This run uses the IHP SG13G2 PDK with a modified .lib file. The gates' delay, capacitance and power values were changed, so the results differ from those of the original IHP SG13G2. The other PDK files (.lef, .gds, wire RC) are unchanged.

<file path="src/rtl/voq_sched_pkg.sv">
// Shared types and width helpers for the per-output-port VOQ transmit scheduler.
package voq_sched_pkg;

    typedef enum logic [1:0] {
        IDLE      = 2'd0,
        ISSUE     = 2'd1,
        WAIT_BUSY = 2'd2,
        WAIT_DONE = 2'd3
    } sched_state_e;

    // Index width that stays legal for a single-port build.
    function automatic int clog2_min1(input int n);
        return (n > 1) ? $clog2(n) : 1;
    endfunction

    function automatic int ptr_width(input int depth);
        return clog2_min1(depth);
    endfunction

endpackage

</file>
<file path="src/rtl/voq_tx_scheduler_rr_arbiter.sv">
// Combinational masked round-robin pick: first requester strictly after rr_last,
// wrapping to the lowest requester when nothing above rr_last is asking.
module rr_arbiter
    import voq_sched_pkg::*;
#(
    parameter  int NUM_PORTS = 4,
    localparam int IDX_W     = clog2_min1(NUM_PORTS)
) (
    input  logic [NUM_PORTS-1:0] req_i,
    input  logic [IDX_W-1:0]     rr_last_i,
    output logic [NUM_PORTS-1:0] grant_o,
    output logic [IDX_W-1:0]     idx_o,
    output logic                 any_o
);

    logic [NUM_PORTS-1:0] above_last;
    logic [NUM_PORTS-1:0] masked_req;
    logic [NUM_PORTS-1:0] pick_vec;

    generate
        for (genvar gi = 0; gi < NUM_PORTS; gi++) begin : g_mask
            localparam logic [IDX_W-1:0] GI_IDX = IDX_W'(gi);
            assign above_last[gi] = (GI_IDX > rr_last_i);
        end
    endgenerate

    assign masked_req = req_i & above_last;
    assign pick_vec   = (|masked_req) ? masked_req : req_i;
    assign any_o      = |req_i;

    // Descending scan so the lowest set bit of pick_vec is the final assignment.
    always_comb begin
        grant_o = '0;
        idx_o   = '0;
        for (int i = NUM_PORTS - 1; i >= 0; i--) begin
            if (pick_vec[i]) begin
                grant_o    = '0;
                grant_o[i] = 1'b1;
                idx_o      = IDX_W'(i);
            end
        end
    end

endmodule

</file>
<file path="src/rtl/voq_tx_scheduler.sv">
// Per-output-port scheduler: round-robin among eligible VOQs, hands one frame
// pointer at a time to tx_mac_control and waits for the MAC to finish it.
module voq_tx_scheduler
    import voq_sched_pkg::*;
#(
    parameter  int NUM_PORTS    = 4,
    parameter  int VOQ_DEPTH    = 256,
    parameter  int BUSY_TIMEOUT = 64,
    localparam int PTR_W        = ptr_width(VOQ_DEPTH)
) (
    input  logic                       switch_clk,
    input  logic                       switch_rst,
    input  logic [NUM_PORTS-1:0]       req_valid_i,
    input  logic [NUM_PORTS*PTR_W-1:0] req_ptr_i,
    output logic [NUM_PORTS-1:0]       req_pop_o,
    input  logic [NUM_PORTS-1:0]       port_en_i,
    output logic                       tx_valid_o,
    output logic [PTR_W-1:0]           tx_ptr_o,
    input  logic                       tx_ready_i,
    output logic [NUM_PORTS-1:0]       grant_o,
    output logic [31:0]                frame_cnt_o,
    output logic                       err_timeout_o
);

    localparam int IDX_W = clog2_min1(NUM_PORTS);
    localparam int CNT_W = clog2_min1(BUSY_TIMEOUT + 1);
    localparam logic [CNT_W-1:0] CNT_LAST = CNT_W'(BUSY_TIMEOUT - 1);
    localparam logic [IDX_W-1:0] RR_INIT  = IDX_W'(NUM_PORTS - 1);

    sched_state_e         state_q,     state_d;
    logic [PTR_W-1:0]     ptr_q,       ptr_d;
    logic [NUM_PORTS-1:0] grant_q,     grant_d;
    logic [IDX_W-1:0]     rr_last_q,   rr_last_d;
    logic [CNT_W-1:0]     busy_cnt_q,  busy_cnt_d;
    logic [31:0]          frame_cnt_q, frame_cnt_d;
    logic                 err_q,       err_d;

    logic [NUM_PORTS-1:0] eligible;
    logic [NUM_PORTS-1:0] arb_grant;
    logic [IDX_W-1:0]     arb_idx;
    logic                 arb_any;
    logic [PTR_W-1:0]     ptr_arr [NUM_PORTS];

    assign eligible = req_valid_i & port_en_i;

    generate
        for (genvar gi = 0; gi < NUM_PORTS; gi++) begin : g_ptr
            assign ptr_arr[gi] = req_ptr_i[gi*PTR_W +: PTR_W];
        end
    endgenerate

    rr_arbiter #(
        .NUM_PORTS (NUM_PORTS)
    ) u_arb (
        .req_i     (eligible),
        .rr_last_i (rr_last_q),
        .grant_o   (arb_grant),
        .idx_o     (arb_idx),
        .any_o     (arb_any)
    );

    always_ff @(posedge switch_clk) begin
        if (switch_rst) begin
            state_q     <= IDLE;
            ptr_q       <= '0;
            grant_q     <= '0;
            rr_last_q   <= RR_INIT;
            busy_cnt_q  <= '0;
            frame_cnt_q <= '0;
            err_q       <= 1'b0;
        end else begin
            state_q     <= state_d;
            ptr_q       <= ptr_d;
            grant_q     <= grant_d;
            rr_last_q   <= rr_last_d;
            busy_cnt_q  <= busy_cnt_d;
            frame_cnt_q <= frame_cnt_d;
            err_q       <= err_d;
        end
    end

    // Everything about the frame is captured in the decision cycle, so later
    // request/pointer/enable changes cannot disturb the in-flight frame.
    always_comb begin
        state_d     = state_q;
        ptr_d       = ptr_q;
        grant_d     = grant_q;
        rr_last_d   = rr_last_q;
        busy_cnt_d  = busy_cnt_q;
        frame_cnt_d = frame_cnt_q;
        err_d       = err_q;
        case (state_q)
            IDLE: begin
                if (tx_ready_i && arb_any) begin
                    ptr_d     = ptr_arr[arb_idx];
                    grant_d   = arb_grant;
                    rr_last_d = arb_idx;
                    state_d   = ISSUE;
                end
            end
            ISSUE: begin
                busy_cnt_d = '0;
                state_d    = WAIT_BUSY;
            end
            WAIT_BUSY: begin
                if (!tx_ready_i) begin
                    busy_cnt_d = '0;
                    state_d    = WAIT_DONE;
                end else if (busy_cnt_q == CNT_LAST) begin
                    // MAC never acknowledged the frame: give up without counting it.
                    busy_cnt_d = '0;
                    err_d      = 1'b1;
                    grant_d    = '0;
                    state_d    = IDLE;
                end else begin
                    busy_cnt_d = busy_cnt_q + CNT_W'(1);
                end
            end
            WAIT_DONE: begin
                if (tx_ready_i) begin
                    frame_cnt_d = frame_cnt_q + 32'd1;
                    grant_d     = '0;
                    state_d     = IDLE;
                end
            end
            default: begin
                state_d = IDLE;
            end
        endcase
    end

    assign tx_valid_o    = (state_q == ISSUE) && tx_ready_i;
    assign req_pop_o     = (state_q == ISSUE) ? grant_q : '0;
    assign tx_ptr_o      = ptr_q;
    assign grant_o       = grant_q;
    assign frame_cnt_o   = frame_cnt_q;
    assign err_timeout_o = err_q;

endmodule

</file>
<file path="config.mk">
export PLATFORM = ihp-sg13g2
export DESIGN_NAME = voq_tx_scheduler
export DESIGN_NICKNAME = d
export VERILOG_FILES = /design/src/rtl/voq_sched_pkg.sv /design/src/rtl/voq_tx_scheduler_rr_arbiter.sv /design/src/rtl/voq_tx_scheduler.sv
export SDC_FILE = /design/constraint.sdc
export NUM_CORES = 1
export LEC_CHECK = 0
export BUFFER_PORTS_ARGS = -buffer_cell sg13g2_buf_2
export CAP_MARGIN = 30
export CORE_UTILIZATION = 51
export DETAILED_ROUTE_END_ITERATION = 10
export GPL_TIMING_DRIVEN = 0
export LIB_FILES = /design/modified/sg13g2_stdcell_typ_1p20V_25C.lib
export PLACE_DENSITY_LB_ADDON = 0.1
export SYNTH_ARGS = -nofsm -noshare
export SYNTH_HDL_FRONTEND = slang
export SYNTH_SLANG_ARGS = --single-unit
</file>
<file path="constraint.sdc">
create_clock -name switch_clk -period 4.35 [get_ports switch_clk]
set_clock_uncertainty 0.15 [all_clocks]
set_input_delay 0.6525 -clock switch_clk [delete_from_list [all_inputs] [get_ports switch_clk]]
set_output_delay 0.6525 -clock switch_clk [all_outputs]
set_load 0.1 [all_outputs]
</file>
<file path="ihp-sg13g2_excerpts/config.mk">
# From ihp-sg13g2/config.mk (excerpt)
# A value set with ?= is a default, which the design's own settings replace.
export DONT_USE_CELLS += \
sg13g2_lgcp_1 \
sg13g2_sighold \
sg13g2_slgcp_1 \
sg13g2_dfrbp_2
export CORE_MARGIN ?= 17.5
export PLACE_DENSITY ?= 0.65
export MIN_ROUTING_LAYER    ?= Metal2
export MAX_ROUTING_LAYER    ?= Metal5
</file>
<file path="ihp-sg13g2_excerpts/tech.lef">
# From ihp-sg13g2/lef/sg13g2_tech.lef (excerpt)
LAYER Metal2
  TYPE ROUTING ;
  DIRECTION VERTICAL ;
  PITCH 0.48 ;
  WIDTH 0.20 ;
END Metal2
LAYER Metal3
  TYPE ROUTING ;
  DIRECTION HORIZONTAL ;
  PITCH 0.42 ;
  WIDTH 0.20 ;
END Metal3
LAYER Metal4
  TYPE ROUTING ;
  DIRECTION VERTICAL ;
  PITCH 0.48 ;
  WIDTH 0.20 ;
END Metal4
LAYER Metal5
  TYPE ROUTING ;
  DIRECTION HORIZONTAL ;
  PITCH 0.42 ;
  WIDTH 0.20 ;
END Metal5
# From ihp-sg13g2/lef/sg13g2_stdcell.lef (excerpt)
SITE CoreSite
  CLASS CORE ;
  SIZE 0.48 BY 3.78 ;
END CoreSite
</file>
<file path="ihp-sg13g2_excerpts/setRC.tcl">
# From ihp-sg13g2/setRC.tcl (excerpt)
# Resistance in kohm and capacitance in pF, per um of wire. Final timing uses extracted values instead.
set_layer_rc -layer Metal2 -resistance 2.53519E-03 -capacitance 1.69121E-04
set_layer_rc -layer Metal3 -resistance 1.54329E-03 -capacitance 1.82832E-04
set_layer_rc -layer Metal4 -resistance 6.31424E-04 -capacitance 1.66454E-04
set_layer_rc -layer Metal5 -resistance 6.84051E-04 -capacitance 8.57431E-05
set_wire_rc -signal -resistance 2.07259E-03 -capacitance 1.73072E-04
set_wire_rc -clock -resistance 2.48603E-03 -capacitance 1.44812E-04
</file>
<file path="ihp-sg13g2_excerpts/modified/cells.lib">
/* modified .lib (not the original values) */
/* An excerpt, not the whole library; the values are the modified ones that the flow read. It holds,
   for a selection of cell families, the type with the most instances after synthesis (run 1). Some
   cells of the worst setup path after synthesis (run 1) are included. Some of that path's arcs have
   their delay table, with only the index points near the path's slews and loads. Further tables are
   examples, with their first few index points only. Everything else is left out. */
/* /design/modified/sg13g2_stdcell_typ_1p20V_25C.lib (modified) */
library (sg13g2_stdcell_typ_1p20V_25C) {
  delay_model : table_lookup;
  capacitive_load_unit (1,pf);
  leakage_power_unit : "1pW";
  time_unit : "1ns";
  voltage_unit : "1V";
  nom_voltage : 1.2;
  power_lut_template (POWER_7x7ds1) {
    variable_1 : input_transition_time;
    variable_2 : total_output_net_capacitance;
  }
  lu_table_template (TIMING_DELAY_7x7ds1) {
    variable_1 : input_net_transition;
    variable_2 : total_output_net_capacitance;
  }
  power_lut_template (passive_POWER_7x1ds1) {
    variable_1 : input_transition_time;
  }
  cell (sg13g2_a21oi_1) {
    area : 9.072;
    cell_leakage_power : 56.0937;
    pin (Y) {
      direction : "output";
      function : "!((A1*A2)+B1)";
      timing () {
        related_pin : "A1";
        timing_sense : negative_unate;
        timing_type : combinational;
        cell_rise (TIMING_DELAY_7x7ds1) {
          index_1 ("0.0186, 0.0966, 0.174");
          index_2 ("0.001, 0.0234, 0.039");
          values ( \
            "0.0539467, 0.205508, 0.309046", \
            "0.083545, 0.242836, 0.346862", \
            "0.0997471, 0.27422, 0.379569" \
          );
        }
      }
    }
    pin (A1) {
      direction : "input";
      capacitance : 0.00298378;
      rise_capacitance : 0.00295606;
      fall_capacitance : 0.0030115;
    }
    pin (A2) {
      direction : "input";
      capacitance : 0.003019;
      rise_capacitance : 0.00306486;
      fall_capacitance : 0.00297313;
    }
    pin (B1) {
      direction : "input";
      capacitance : 0.00284951;
      rise_capacitance : 0.00291931;
      fall_capacitance : 0.00277971;
    }
  }
  cell (sg13g2_and2_1) {
    area : 9.072;
    cell_leakage_power : 75.6855;
    pin (X) {
      direction : "output";
      function : "(A*B)";
      timing () {
        related_pin : "A";
        timing_sense : positive_unate;
        timing_type : combinational;
        cell_rise (TIMING_DELAY_7x7ds1) {
          index_1 ("0.0186, 0.0966");
          index_2 ("0.001, 0.0234");
          values ( \
            "0.0848608, 0.172905", \
            "0.126064, 0.215354" \
          );
        }
      }
    }
    pin (A) {
      direction : "input";
      capacitance : 0.00221203;
      rise_capacitance : 0.0022136;
      fall_capacitance : 0.00221044;
    }
    pin (B) {
      direction : "input";
      capacitance : 0.00220642;
      rise_capacitance : 0.00225286;
      fall_capacitance : 0.00215998;
    }
  }
  cell (sg13g2_buf_1) {
    area : 7.2576;
    cell_leakage_power : 67.2934;
    pin (X) {
      direction : "output";
      function : "A";
      timing () {
        related_pin : "A";
        timing_sense : positive_unate;
        timing_type : combinational;
        cell_rise (TIMING_DELAY_7x7ds1) {
          index_1 ("0.0186, 0.0966");
          index_2 ("0.001, 0.0234");
          values ( \
            "0.0437368, 0.101477", \
            "0.0730174, 0.131321" \
          );
        }
      }
    }
    pin (A) {
      direction : "input";
      capacitance : 0.00287451;
      rise_capacitance : 0.00291177;
      fall_capacitance : 0.00283724;
    }
  }
  cell (sg13g2_dfrbpq_1) {
    area : 48.9888;
    cell_leakage_power : 285.889;
    pin (Q) {
      direction : "output";
      function : "IQ";
      timing () {
        related_pin : "CLK";
        timing_sense : non_unate;
        timing_type : rising_edge;
        cell_rise (TIMING_DELAY_7x7ds1) {
          index_1 ("0.0186, 0.0966, 0.174");
          index_2 ("0.001, 0.0234");
          values ( \
            "0.137555, 0.194969", \
            "0.170617, 0.228538", \
            "0.193206, 0.25102" \
          );
        }
      }
    }
    pin (CLK) {
      direction : "input";
      capacitance : 0.00249271;
      rise_capacitance : 0.00267242;
      fall_capacitance : 0.00228306;
      internal_power () {
        rise_power (passive_POWER_7x1ds1) {
          index_1 ("0.0186, 0.0966");
          values ( \
            "0.0107154, 0.0103407" \
          );
        }
      }
    }
    pin (D) {
      direction : "input";
      capacitance : 0.00127766;
      rise_capacitance : 0.00126858;
      fall_capacitance : 0.00128675;
    }
    pin (RESET_B) {
      direction : "input";
      capacitance : 0.00457799;
      rise_capacitance : 0.00458693;
      fall_capacitance : 0.00457054;
    }
    ff (IQ,IQN) {
      clear : "RESET_B'";
      clocked_on : "CLK";
      next_state : "D";
    }
  }
  cell (sg13g2_inv_1) {
    area : 5.4432;
    cell_leakage_power : 39.692;
    pin (Y) {
      direction : "output";
      function : "!(A)";
      timing () {
        related_pin : "A";
        timing_sense : negative_unate;
        timing_type : combinational;
        cell_fall (TIMING_DELAY_7x7ds1) {
          index_1 ("0.0186, 0.0966, 0.174");
          index_2 ("0.001, 0.0234, 0.039");
          values ( \
            "0.0178954, 0.0649334, 0.0959472", \
            "0.0357158, 0.106065, 0.139934", \
            "0.0453661, 0.136706, 0.176555" \
          );
        }
      }
    }
    pin (A) {
      direction : "input";
      capacitance : 0.0030395;
      rise_capacitance : 0.00309435;
      fall_capacitance : 0.00298465;
    }
  }
  cell (sg13g2_mux2_1) {
    area : 18.144;
    cell_leakage_power : 216.778;
    pin (X) {
      direction : "output";
      function : "(!S*A0)+(S*A1)";
      timing () {
        related_pin : "A0";
        timing_sense : positive_unate;
        timing_type : combinational;
        cell_rise (TIMING_DELAY_7x7ds1) {
          index_1 ("0.0186, 0.0966");
          index_2 ("0.001, 0.0234, 0.039");
          values ( \
            "0.0785401, 0.148746, 0.192875", \
            "0.113845, 0.184382, 0.228606" \
          );
        }
      }
      internal_power () {
        related_pin : "S";
        rise_power (POWER_7x7ds1) {
          index_1 ("0.0186, 0.0966");
          index_2 ("0.001, 0.0234, 0.039");
          values ( \
            "0.00753372, 0.00784962, 0.00787244", \
            "0.00745791, 0.00775779, 0.00780626" \
          );
        }
      }
    }
    pin (A0) {
      direction : "input";
      capacitance : 0.00283616;
      rise_capacitance : 0.00287947;
      fall_capacitance : 0.00279284;
    }
    pin (A1) {
      direction : "input";
      capacitance : 0.0029423;
      rise_capacitance : 0.00298544;
      fall_capacitance : 0.00289917;
    }
    pin (S) {
      direction : "input";
      capacitance : 0.00515132;
      rise_capacitance : 0.00519852;
      fall_capacitance : 0.00510411;
    }
  }
  cell (sg13g2_nand2_1) {
    area : 7.2576;
    cell_leakage_power : 58.4968;
    pin (Y) {
      direction : "output";
      function : "!(A*B)";
      timing () {
        related_pin : "A";
        timing_sense : negative_unate;
        timing_type : combinational;
        cell_rise (TIMING_DELAY_7x7ds1) {
          index_1 ("0.0186, 0.0966, 0.174");
          index_2 ("0.001, 0.0234");
          values ( \
            "0.0249898, 0.0955463", \
            "0.0480762, 0.142464", \
            "0.0595972, 0.179639" \
          );
        }
      }
    }
    pin (A) {
      direction : "input";
      capacitance : 0.00303023;
      rise_capacitance : 0.00307402;
      fall_capacitance : 0.00298643;
    }
    pin (B) {
      direction : "input";
      capacitance : 0.00312703;
      rise_capacitance : 0.00325083;
      fall_capacitance : 0.00300321;
    }
  }
  cell (sg13g2_nor2_1) {
    area : 7.2576;
    cell_leakage_power : 71.3142;
    pin (Y) {
      direction : "output";
      function : "!(A+B)";
      timing () {
        related_pin : "A";
        timing_sense : negative_unate;
        timing_type : combinational;
        cell_rise (TIMING_DELAY_7x7ds1) {
          index_1 ("0.0186, 0.0966");
          index_2 ("0.039, 0.0648, 0.108");
          values ( \
            "0.307354, 0.480728, 0.771124", \
            "0.344122, 0.518198, 0.808959" \
          );
        }
      }
      internal_power () {
        related_pin : "B";
        rise_power (POWER_7x7ds1) {
          index_1 ("0.0186, 0.0966");
          index_2 ("0.001, 0.0234");
          values ( \
            "0.00130969, 0.00155465", \
            "0.00126078, 0.00140614" \
          );
        }
      }
    }
    pin (A) {
      direction : "input";
      capacitance : 0.00343597;
      rise_capacitance : 0.00340376;
      fall_capacitance : 0.00346817;
    }
    pin (B) {
      direction : "input";
      capacitance : 0.00329854;
      rise_capacitance : 0.00338183;
      fall_capacitance : 0.00321523;
    }
  }
  cell (sg13g2_o21ai_1) {
    area : 9.072;
    cell_leakage_power : 93.7136;
    pin (Y) {
      direction : "output";
      function : "!((A1+A2)*B1)";
      timing () {
        related_pin : "A1";
        timing_sense : negative_unate;
        timing_type : combinational;
        cell_rise (TIMING_DELAY_7x7ds1) {
          index_1 ("0.0186, 0.0966");
          index_2 ("0.001, 0.0234");
          values ( \
            "0.0715204, 0.239281", \
            "0.102023, 0.273954" \
          );
        }
      }
    }
    pin (A1) {
      direction : "input";
      capacitance : 0.00313554;
      rise_capacitance : 0.00322169;
      fall_capacitance : 0.0030494;
    }
    pin (A2) {
      direction : "input";
      capacitance : 0.00310676;
      rise_capacitance : 0.00328061;
      fall_capacitance : 0.0029329;
    }
    pin (B1) {
      direction : "input";
      capacitance : 0.00298496;
      rise_capacitance : 0.00306865;
      fall_capacitance : 0.00290127;
    }
  }
  cell (sg13g2_or3_1) {
    area : 12.7008;
    cell_leakage_power : 62.1807;
    pin (X) {
      direction : "output";
      function : "(A+B+C)";
      timing () {
        related_pin : "A";
        timing_sense : positive_unate;
        timing_type : combinational;
        cell_rise (TIMING_DELAY_7x7ds1) {
          index_1 ("0.0186, 0.0966");
          index_2 ("0.001, 0.0234, 0.039");
          values ( \
            "0.0684298, 0.140129, 0.186461", \
            "0.111769, 0.183886, 0.230176" \
          );
        }
      }
    }
    pin (A) {
      direction : "input";
      capacitance : 0.00300931;
      rise_capacitance : 0.00302158;
      fall_capacitance : 0.00299705;
    }
    pin (B) {
      direction : "input";
      capacitance : 0.00293205;
      rise_capacitance : 0.00297468;
      fall_capacitance : 0.00288942;
    }
    pin (C) {
      direction : "input";
      capacitance : 0.00278757;
      rise_capacitance : 0.00289929;
      fall_capacitance : 0.00267586;
    }
  }
  cell (sg13g2_tiehi) {
    area : 7.2576;
    cell_leakage_power : 27.2911;
    pin (L_HI) {
      direction : "output";
      function : "1";
    }
  }
  cell (sg13g2_xor2_1) {
    area : 14.5152;
    cell_leakage_power : 131.22;
    pin (X) {
      direction : "output";
      function : "(A^B)";
      timing () {
        related_pin : "A";
        timing_sense : non_unate;
        timing_type : combinational;
        cell_rise (TIMING_DELAY_7x7ds1) {
          index_1 ("0.0186, 0.0966, 0.174");
          index_2 ("0.001, 0.0234");
          values ( \
            "0.0581389, 0.18876", \
            "0.0864662, 0.221529", \
            "0.103801, 0.249114" \
          );
        }
      }
    }
    pin (A) {
      direction : "input";
      capacitance : 0.00660706;
      rise_capacitance : 0.0066857;
      fall_capacitance : 0.00652841;
    }
    pin (B) {
      direction : "input";
      capacitance : 0.00590595;
      rise_capacitance : 0.00599929;
      fall_capacitance : 0.00581262;
    }
  }
}
</file>
The following results are with the modified .lib, not the original.
=== Cells and area after synthesis (run 1), for the excerpt's cell types ===
{| class="wikitable"
|+ Cells by type
! library cell !! count !! area (sq um)
|-
| dfrbpq_1 || 56 || 2743.4
|-
| nor2_1 || 45 || 326.6
|-
| nand2_1 || 36 || 261.3
|-
| mux2_1 || 20 || 362.9
|-
| a21oi_1 || 20 || 181.4
|-
| xor2_1 || 15 || 217.7
|-
| o21ai_1 || 12 || 108.9
|-
| inv_1 || 12 || 65.3
|-
| buf_1 || 8 || 58.1
|-
| or3_1 || 7 || 88.9
|-
| and2_1 || 5 || 45.4
|-
| tiehi || 1 || 7.3
|-
| other types (18) || 99 || 1124.5
|-
| all cells || 336 || 5591.5
|}

=== Cell delays on the worst setup path before layout (run 1) ===
No wires, ideal clock.

* Kind: input -> output
* Arrival at the input port: 0.6525 ns

{| class="wikitable"
|+ Arc by arc
! library cell !! timing arc !! transitions !! input slew (ns) !! fanout !! output load (pF) !! arc delay (ns) !! arrival at the output (ns)
|-
| inv_1 || A->Y || rise->fall || 0.0000 || 6 || 0.0194 || 0.0478 || 0.7003
|-
| nor2_1 || A->Y || fall->rise || 0.0543 || 1 || 0.1000 || 0.7346 || 1.4349
|}

* Arrival: 1.4349 ns
* Data required time: 3.5475 ns
* Setup slack: 2.1126 ns

The following results are with the modified .lib, not the original.
==> metrics, run 1 <==
status completed; clock group share of total power 0.154; cts bufs inserted 9; std cell rows 27; Cell Area, Synth 5590 µm²; Worst path most repeated cell buf_2; placer congestion estimate 0.559; largest net degree at the start of global routing 9; Die X 140 µm; routed vias/inst 5.44; Metal3 WL post-DR 4760 µm; vias in the first global route 2,817; Switching Share 0.199; CTS tree done; Resized cells post-CTS 0; Synth warnings 1; ys flop type dfrbpq_1; RSZ-0062 raised after global routing false; placed cells 494; Area Growth Syn to Fin 25.8%; P_leak 0.135 µW; most numerous cell in the Yosys netlist dfrbpq_1; internal power 764 µW; Final Setup Violations 0; vias 2,737; sequential power share 0.727; fillers 530; uppermost layer routed Metal4; DR WL Metal4 296 µm; Max Cap Viol 0; DR iter-0 viols 105; slowest stage cell, crit path and4_1; DRT Metal2 WL 5660 µm; area leader, netlist dfrbpq_1; Max IR drop VDD 5.14 mV; Avg Cell Area, Syn 16.6 µm²; CP Capture Type flip-flop; post-CTS setup buffers 0; Clock Tree Buf Depth 2; clock slew at reported path FFs 50 ps; die height 140 µm; Max Transition Viols Final 0; critical path arrival 2280 ps; HP Class flip-flop to flip-flop; worst slew pin tran 464 ps; core outline area 10,600 µm²; die footprint 19,500 µm²; #FFs+latches synth 56; top post-synthesis cells by count dfrbpq_1, nor2_1, nand2_1, a21oi_1, mux2_1; Comb power frac 0.120; post-route ant nets 0; Core Util, Final 0.662; hold_buf cts 0; endpoints failing hold 0; initial antenna violation count 0; Antenna Cells 0; Gate Count Post-Synth 336; CP startpoint kind input port; worst relative slew slack 0.815; max incr delay on CP 220 ps; register area share after synthesis 0.491; count of clock tree sinks 56; number of remaining DRC errors 0; Starting Density 0.526; count of nets after finishing 548; number of port buffers 92; Layout Cells excl Fill 503; WS Path Type input port to flip-flop; first-pass GRT wire length 17,200 µm; critical-path cell list buf_2 > and4_1 > buf_2 > and4_1 > buf_2 > nand4_1 > buf_2 > or2_1 > buf_4 > buf_1 > or3_1 > a21oi_1; top cell type's share of synthesized area 0.491; drt first pass iters 4; Fin Setup TNS 0 ps; # IOs 93; largest fanout on the critical path 8; DRT Wirelength 10,700 µm; Fmax 428 MHz; GRT Overall Usage 0.0772; H-tree depth 3; crit share post-route 0.537; r2r setup slk 2360 ps; worst skew pair latency 210 ps; # Taps 0; Switch Pwr 189 µW; Avg WL per Cell 21.3 µm; hpwl dp 8650 µm; max-fanout violation count 0; share of cells above drive strength 1 0.215; Cell variety after synth 30; CP required 4290 ps; final global-route overflow total 0; pwr dens 135 nW/µm²; top area cells in the synthesized netlist dfrbpq_1, mux2_1, nor2_1, nand2_1, xor2_1; shortest period the worst path allows 2340 ps; root buffer cell buf_4
[logic make-up after synthesis]
family	Yosys count	synth area share
AND/OR/NAND/NOR	157	0.251
flip-flops	56	0.491
AO/OA/AOI/OAI	49	0.0872
XOR/XNOR	29	0.0753
buffers and inverters	24	0.0295
multiplexers	20	0.0649
other	1	0.00130
[flip-flops by register name, summed over array words and instances (netlist names)]
| register | count |
|---|---|
| frame_cnt_o | 32 |
| err_timeout_o | 1 |
| grant_o | 4 |
| busy_cnt_q | 7 |
| rr_last_q | 2 |
| state_q | 2 |
| tx_ptr_o | 8 |
[final timing paths]
check,startpoint,end,cells past startpoint
hold reg to reg,busy_cnt_q[6],busy_cnt_q[6],2
setup reg to reg,frame_cnt_o[0],frame_cnt_o[30],11
setup / recovery,tx_ready_i,frame_cnt_o[30],12
hold / removal,busy_cnt_q[6],busy_cnt_q[6],2
[stage by stage]
step	power [µW]	setup slack [ps]	instance area [µm²]	hold WS, ps
2_1_floorplan	783	2110	5990	88.7
3_3_place_gp	809	1940	6830	100
3_5_place_dp	814	1800	6910	105
4_1_cts	959	2020	7040	116
5_1_grt	990	1900	7040	131
6_report	953	2010	7040	113
[final cells by class]
cell class                      instances  area [µm²]  share of cell area
Sequential cell                        56        2740               0.390
Tie cell                               56         406              0.0578
Timing Repair Buffer                  103         914               0.130
Inverter                               12        65.3             0.00928
Buffer                                 12        99.8              0.0142
Multi-Input combinational cell        255        2680               0.380
Clock buffer                            9         131              0.0186
[power by group through the flow]
stage                     registers (µW)  clock network [µW]  logic, µW
after floorplan                      730                   0       52.4
after global placement               703                   0        107
after detailed placement             701                   0        113
after CTS                            692                 153        113
after global routing                 692                 172        125
final                                693                 146        114
[per-layer routing]
metal	global-route usage	up-vias
Metal4	0.000958	0
Metal5	0	-
Metal1	-	1492
Metal2	0.200	1193
Metal3	0.118	52
[cells in the final DEF (no fill, tap or decap), types with 5 or more instances in the layout]
| cell | netlist | layout |
|---|---|---|
| buf_2 | 3 | 95 |
| dfrbpq_1 | 56 | 56 |
| tiehi | 1 | 56 |
| nor2_1 | 45 | 45 |
| nand2_1 | 36 | 36 |
| a21oi_1 | 20 | 20 |
| mux2_1 | 20 | 20 |
| buf_1 | 8 | 19 |
| xor2_1 | 15 | 15 |
| xnor2_1 | 14 | 14 |
| inv_1 | 12 | 12 |
| o21ai_1 | 12 | 12 |
| a22oi_1 | 12 | 12 |
| nand3_1 | 11 | 11 |
| nor4_1 | 11 | 11 |
| buf_4 | 1 | 10 |
| nor2b_1 | 9 | 9 |
| nand4_1 | 9 | 9 |
| or3_1 | 7 | 7 |
| and2_1 | 5 | 5 |
[critical path: cells and delay by family]
family,cells,cell delay [ps]
AOI/OAI and AO/OA,1,80
and+or+nand+nor,5,900
buffers and inverters,6,640
Note: power is estimated with default switching activity, not from simulation.
==> run 2: changes to the inputs <==
- ABC_AREA: default -> 1
- clock period: 4.35 -> 2.4 ns (I/O delays scaled with it)
The following results are with the modified .lib, not the original.
==> metrics, run 2 <==
DR iter-0 viols 206 (+96%); vias in the first global route 2,938 (+4.3%); Area Growth Syn to Fin 28.5%; CTS tree done; count of clock tree sinks 56 (unchanged); DR WL Metal4 381 µm (+29%); most numerous cell in the Yosys netlist inv_1; Core Util, Final 0.666 (+0.00409); placed cells 542 (+9.7%); H-tree depth 3 (unchanged); cts bufs inserted 9 (unchanged); register area share after synthesis 0.502 (+0.0119); initial antenna violation count 0 (unchanged); CP Capture Type flip-flop; # IOs 93 (unchanged); critical path arrival 2210 ps (-70 ps); max-fanout violation count 0 (unchanged); CP required 2340 ps (-1950 ps); largest fanout on the critical path 6 (-2); WS Path Type input port to flip-flop; status completed; drt first pass iters 4 (unchanged); hold_buf cts 0 (unchanged); Avg Cell Area, Syn 14.2 µm² (-15%); Fmax 442 MHz; area leader, netlist dfrbpq_1; Die X 138 µm (-0.89%); hold path start busy_cnt_q[6]; RSZ-0062 raised after global routing true; most frequent cells in the layout buf_2, inv_1, nand2_1, tiehi, dfrbpq_1; DRT Metal2 WL 6100 µm (+7.8%); Max Cap Viol 0 (unchanged); critical path startpoint tx_ready_i; root buffer cell buf_4; pwr dens 284 nW/µm² (+110%); Cell variety after synth 26 (-13%); CP startpoint kind input port; Antenna Cells 0 (unchanged); vias 2,925 (+6.9%); share of cells above drive strength 1 0.219 (+0.00415); routed vias/inst 5.20 (-4.4%); endpoints failing hold 0 (unchanged); post-route ant nets 0 (unchanged); largest net degree at the start of global routing 9 (unchanged); Reg2Reg Depth 14 (+3); r2r setup slk 160 ps (-2200 ps); #FFs+latches synth 56 (unchanged); HP Class flip-flop to flip-flop; Min Hold Slack 116 ps (+3.62 ps); placer congestion estimate 0.527 (-5.7%); ys flop type dfrbpq_1; std cell rows 27 (unchanged); worst relative slew slack 0.883 (+0.0679); crit share post-route 0.944; core outline area 10,500 µm² (-0.92%); first-pass GRT wire length 17,700 µm (+2.9%); most common cell after layout, fill and taps aside buf_2; Gate Count Post-Synth 385 (+15%); hpwl dp 9170 µm (+6.1%); number of port buffers 92 (unchanged); GRT Overall Usage 0.0810 (+0.00376); top area cells in the synthesized netlist dfrbpq_1, a21oi_1, nand2_1, inv_1, o21ai_1; top post-synthesis cells by count inv_1, nand2_1, dfrbpq_1, a21oi_1, nor2_1; DRT Wirelength 11,300 µm (+5.5%); Cell Area, Synth 5460 µm² (-2.4%); Max IR drop VDD 4.57 mV (-11%); worst slew pin tran 294 ps (-170 ps); max reg flops 32 (unchanged); top cell type's share of synthesized area 0.502 (+0.0119); P_leak 0.128 µW (-5.7%); die height 138 µm (-0.89%); number of remaining DRC errors 0 (unchanged); Max Transition Viols Final 0 (unchanged); # Taps 0 (unchanged); RR Startpoint state_q[0]; Synth warnings 1 (unchanged); worst hold stages 1 (-1); Starting Density 0.518 (-0.00768); clock slew at reported path FFs 40 ps (about the same); Layout Cells excl Fill 562 (+12%); Final Setup Violations 0 (unchanged); die footprint 19,200 µm² (-1.8%); Final Total Pwr 1990 µW (+110%); shortest period the worst path allows 2260 ps; Clock Tree Buf Depth 2 (unchanged); Metal3 WL post-DR 4820 µm (+1.3%); final global-route overflow total 0 (unchanged); worst skew pair latency 210 ps (about the same); count of nets after finishing 607 (+11%); Avg WL per Cell 20.1 µm (-5.6%)
run 2: final cells by class:
| type | instances | area [µm²] |
|---|---|---|
| buffer | 11 | 79.8 |
| clock buffer | 9 | 131 |
| fill | 585 | 3520 |
| inverter | 64 | 356 |
| multi-input combinational | 253 | 2290 |
| sequential | 56 | 2750 |
| tie | 56 | 406 |
| timing repair buffer | 113 | 1000 |
run 2: per-stage QoR:
stage | worst slack, ps | setup TNS [ps] | instance area [µm²]
4_1_cts | 32.4 | 0 | 6900
3_3_place_gp | -94.9 | -394 | 6690
6_report | 135 | 0 | 7010
3_5_place_dp | -179 | -897 | 6770
5_1_grt | -29.0 | -55.7 | 7010
2_1_floorplan | 118 | 0 | 5860
run 2: cells by family (layout without fill, tap and decap cells):
| kind of cell | Yosys count | in the layout | synth area share |
|---|---|---|---|
| AOI/OAI and AO/OA | 77 | 77 | 0.132 |
| buffers and inverters | 75 | 197 | 0.0794 |
| DFF | 56 | 56 | 0.502 |
| muxes | 3 | 3 | 0.00997 |
| other | 1 | 56 | 0.00133 |
| and+or+nand+nor | 173 | 173 | 0.275 |
run 2: worst max-delay path, stage by stage:
cell and delay (ps):
buf_8 50, nand3_1 120, nor2_2 140, buf_1 90
inv_2 30, nor3_2 150, nand4_1 150, buf_2 110
nor3_1 160, nand4_1 300, nor2b_2 140, nand4_1 180
nand2_1 70, nand2_1 60, nor2b_1 90
run 2: path summary, 6_finish.rpt:
check	end
setup reg to reg	frame_cnt_o[29]
hold reg to reg	busy_cnt_q[6]
hold / removal	busy_cnt_q[6]
setup / recovery	frame_cnt_o[29]
run 2: what timing repair did:
action | 4_1_cts | 5_1_grt
setup buffers | 0 | 11
resized for setup | 0 | 9
setup endpoints to repair | 0 | 9
run 2: power breakdown:
group          switching [µW]  internal (µW)
logic                     334           77.3
registers                22.7           1290
clock network             183           80.3
run 2: per-layer routing:
| metal | share of wire | vias up | GRT usage |
|---|---|---|---|
| Metal1 | - | 1596 | - |
| Metal2 | 0.54 | 1260 | 0.211 |
| Metal3 | 0.43 | 69 | 0.124 |
| Metal4 | 0.034 | 0 | 0 |
| Metal5 | 0 | - | 0 |
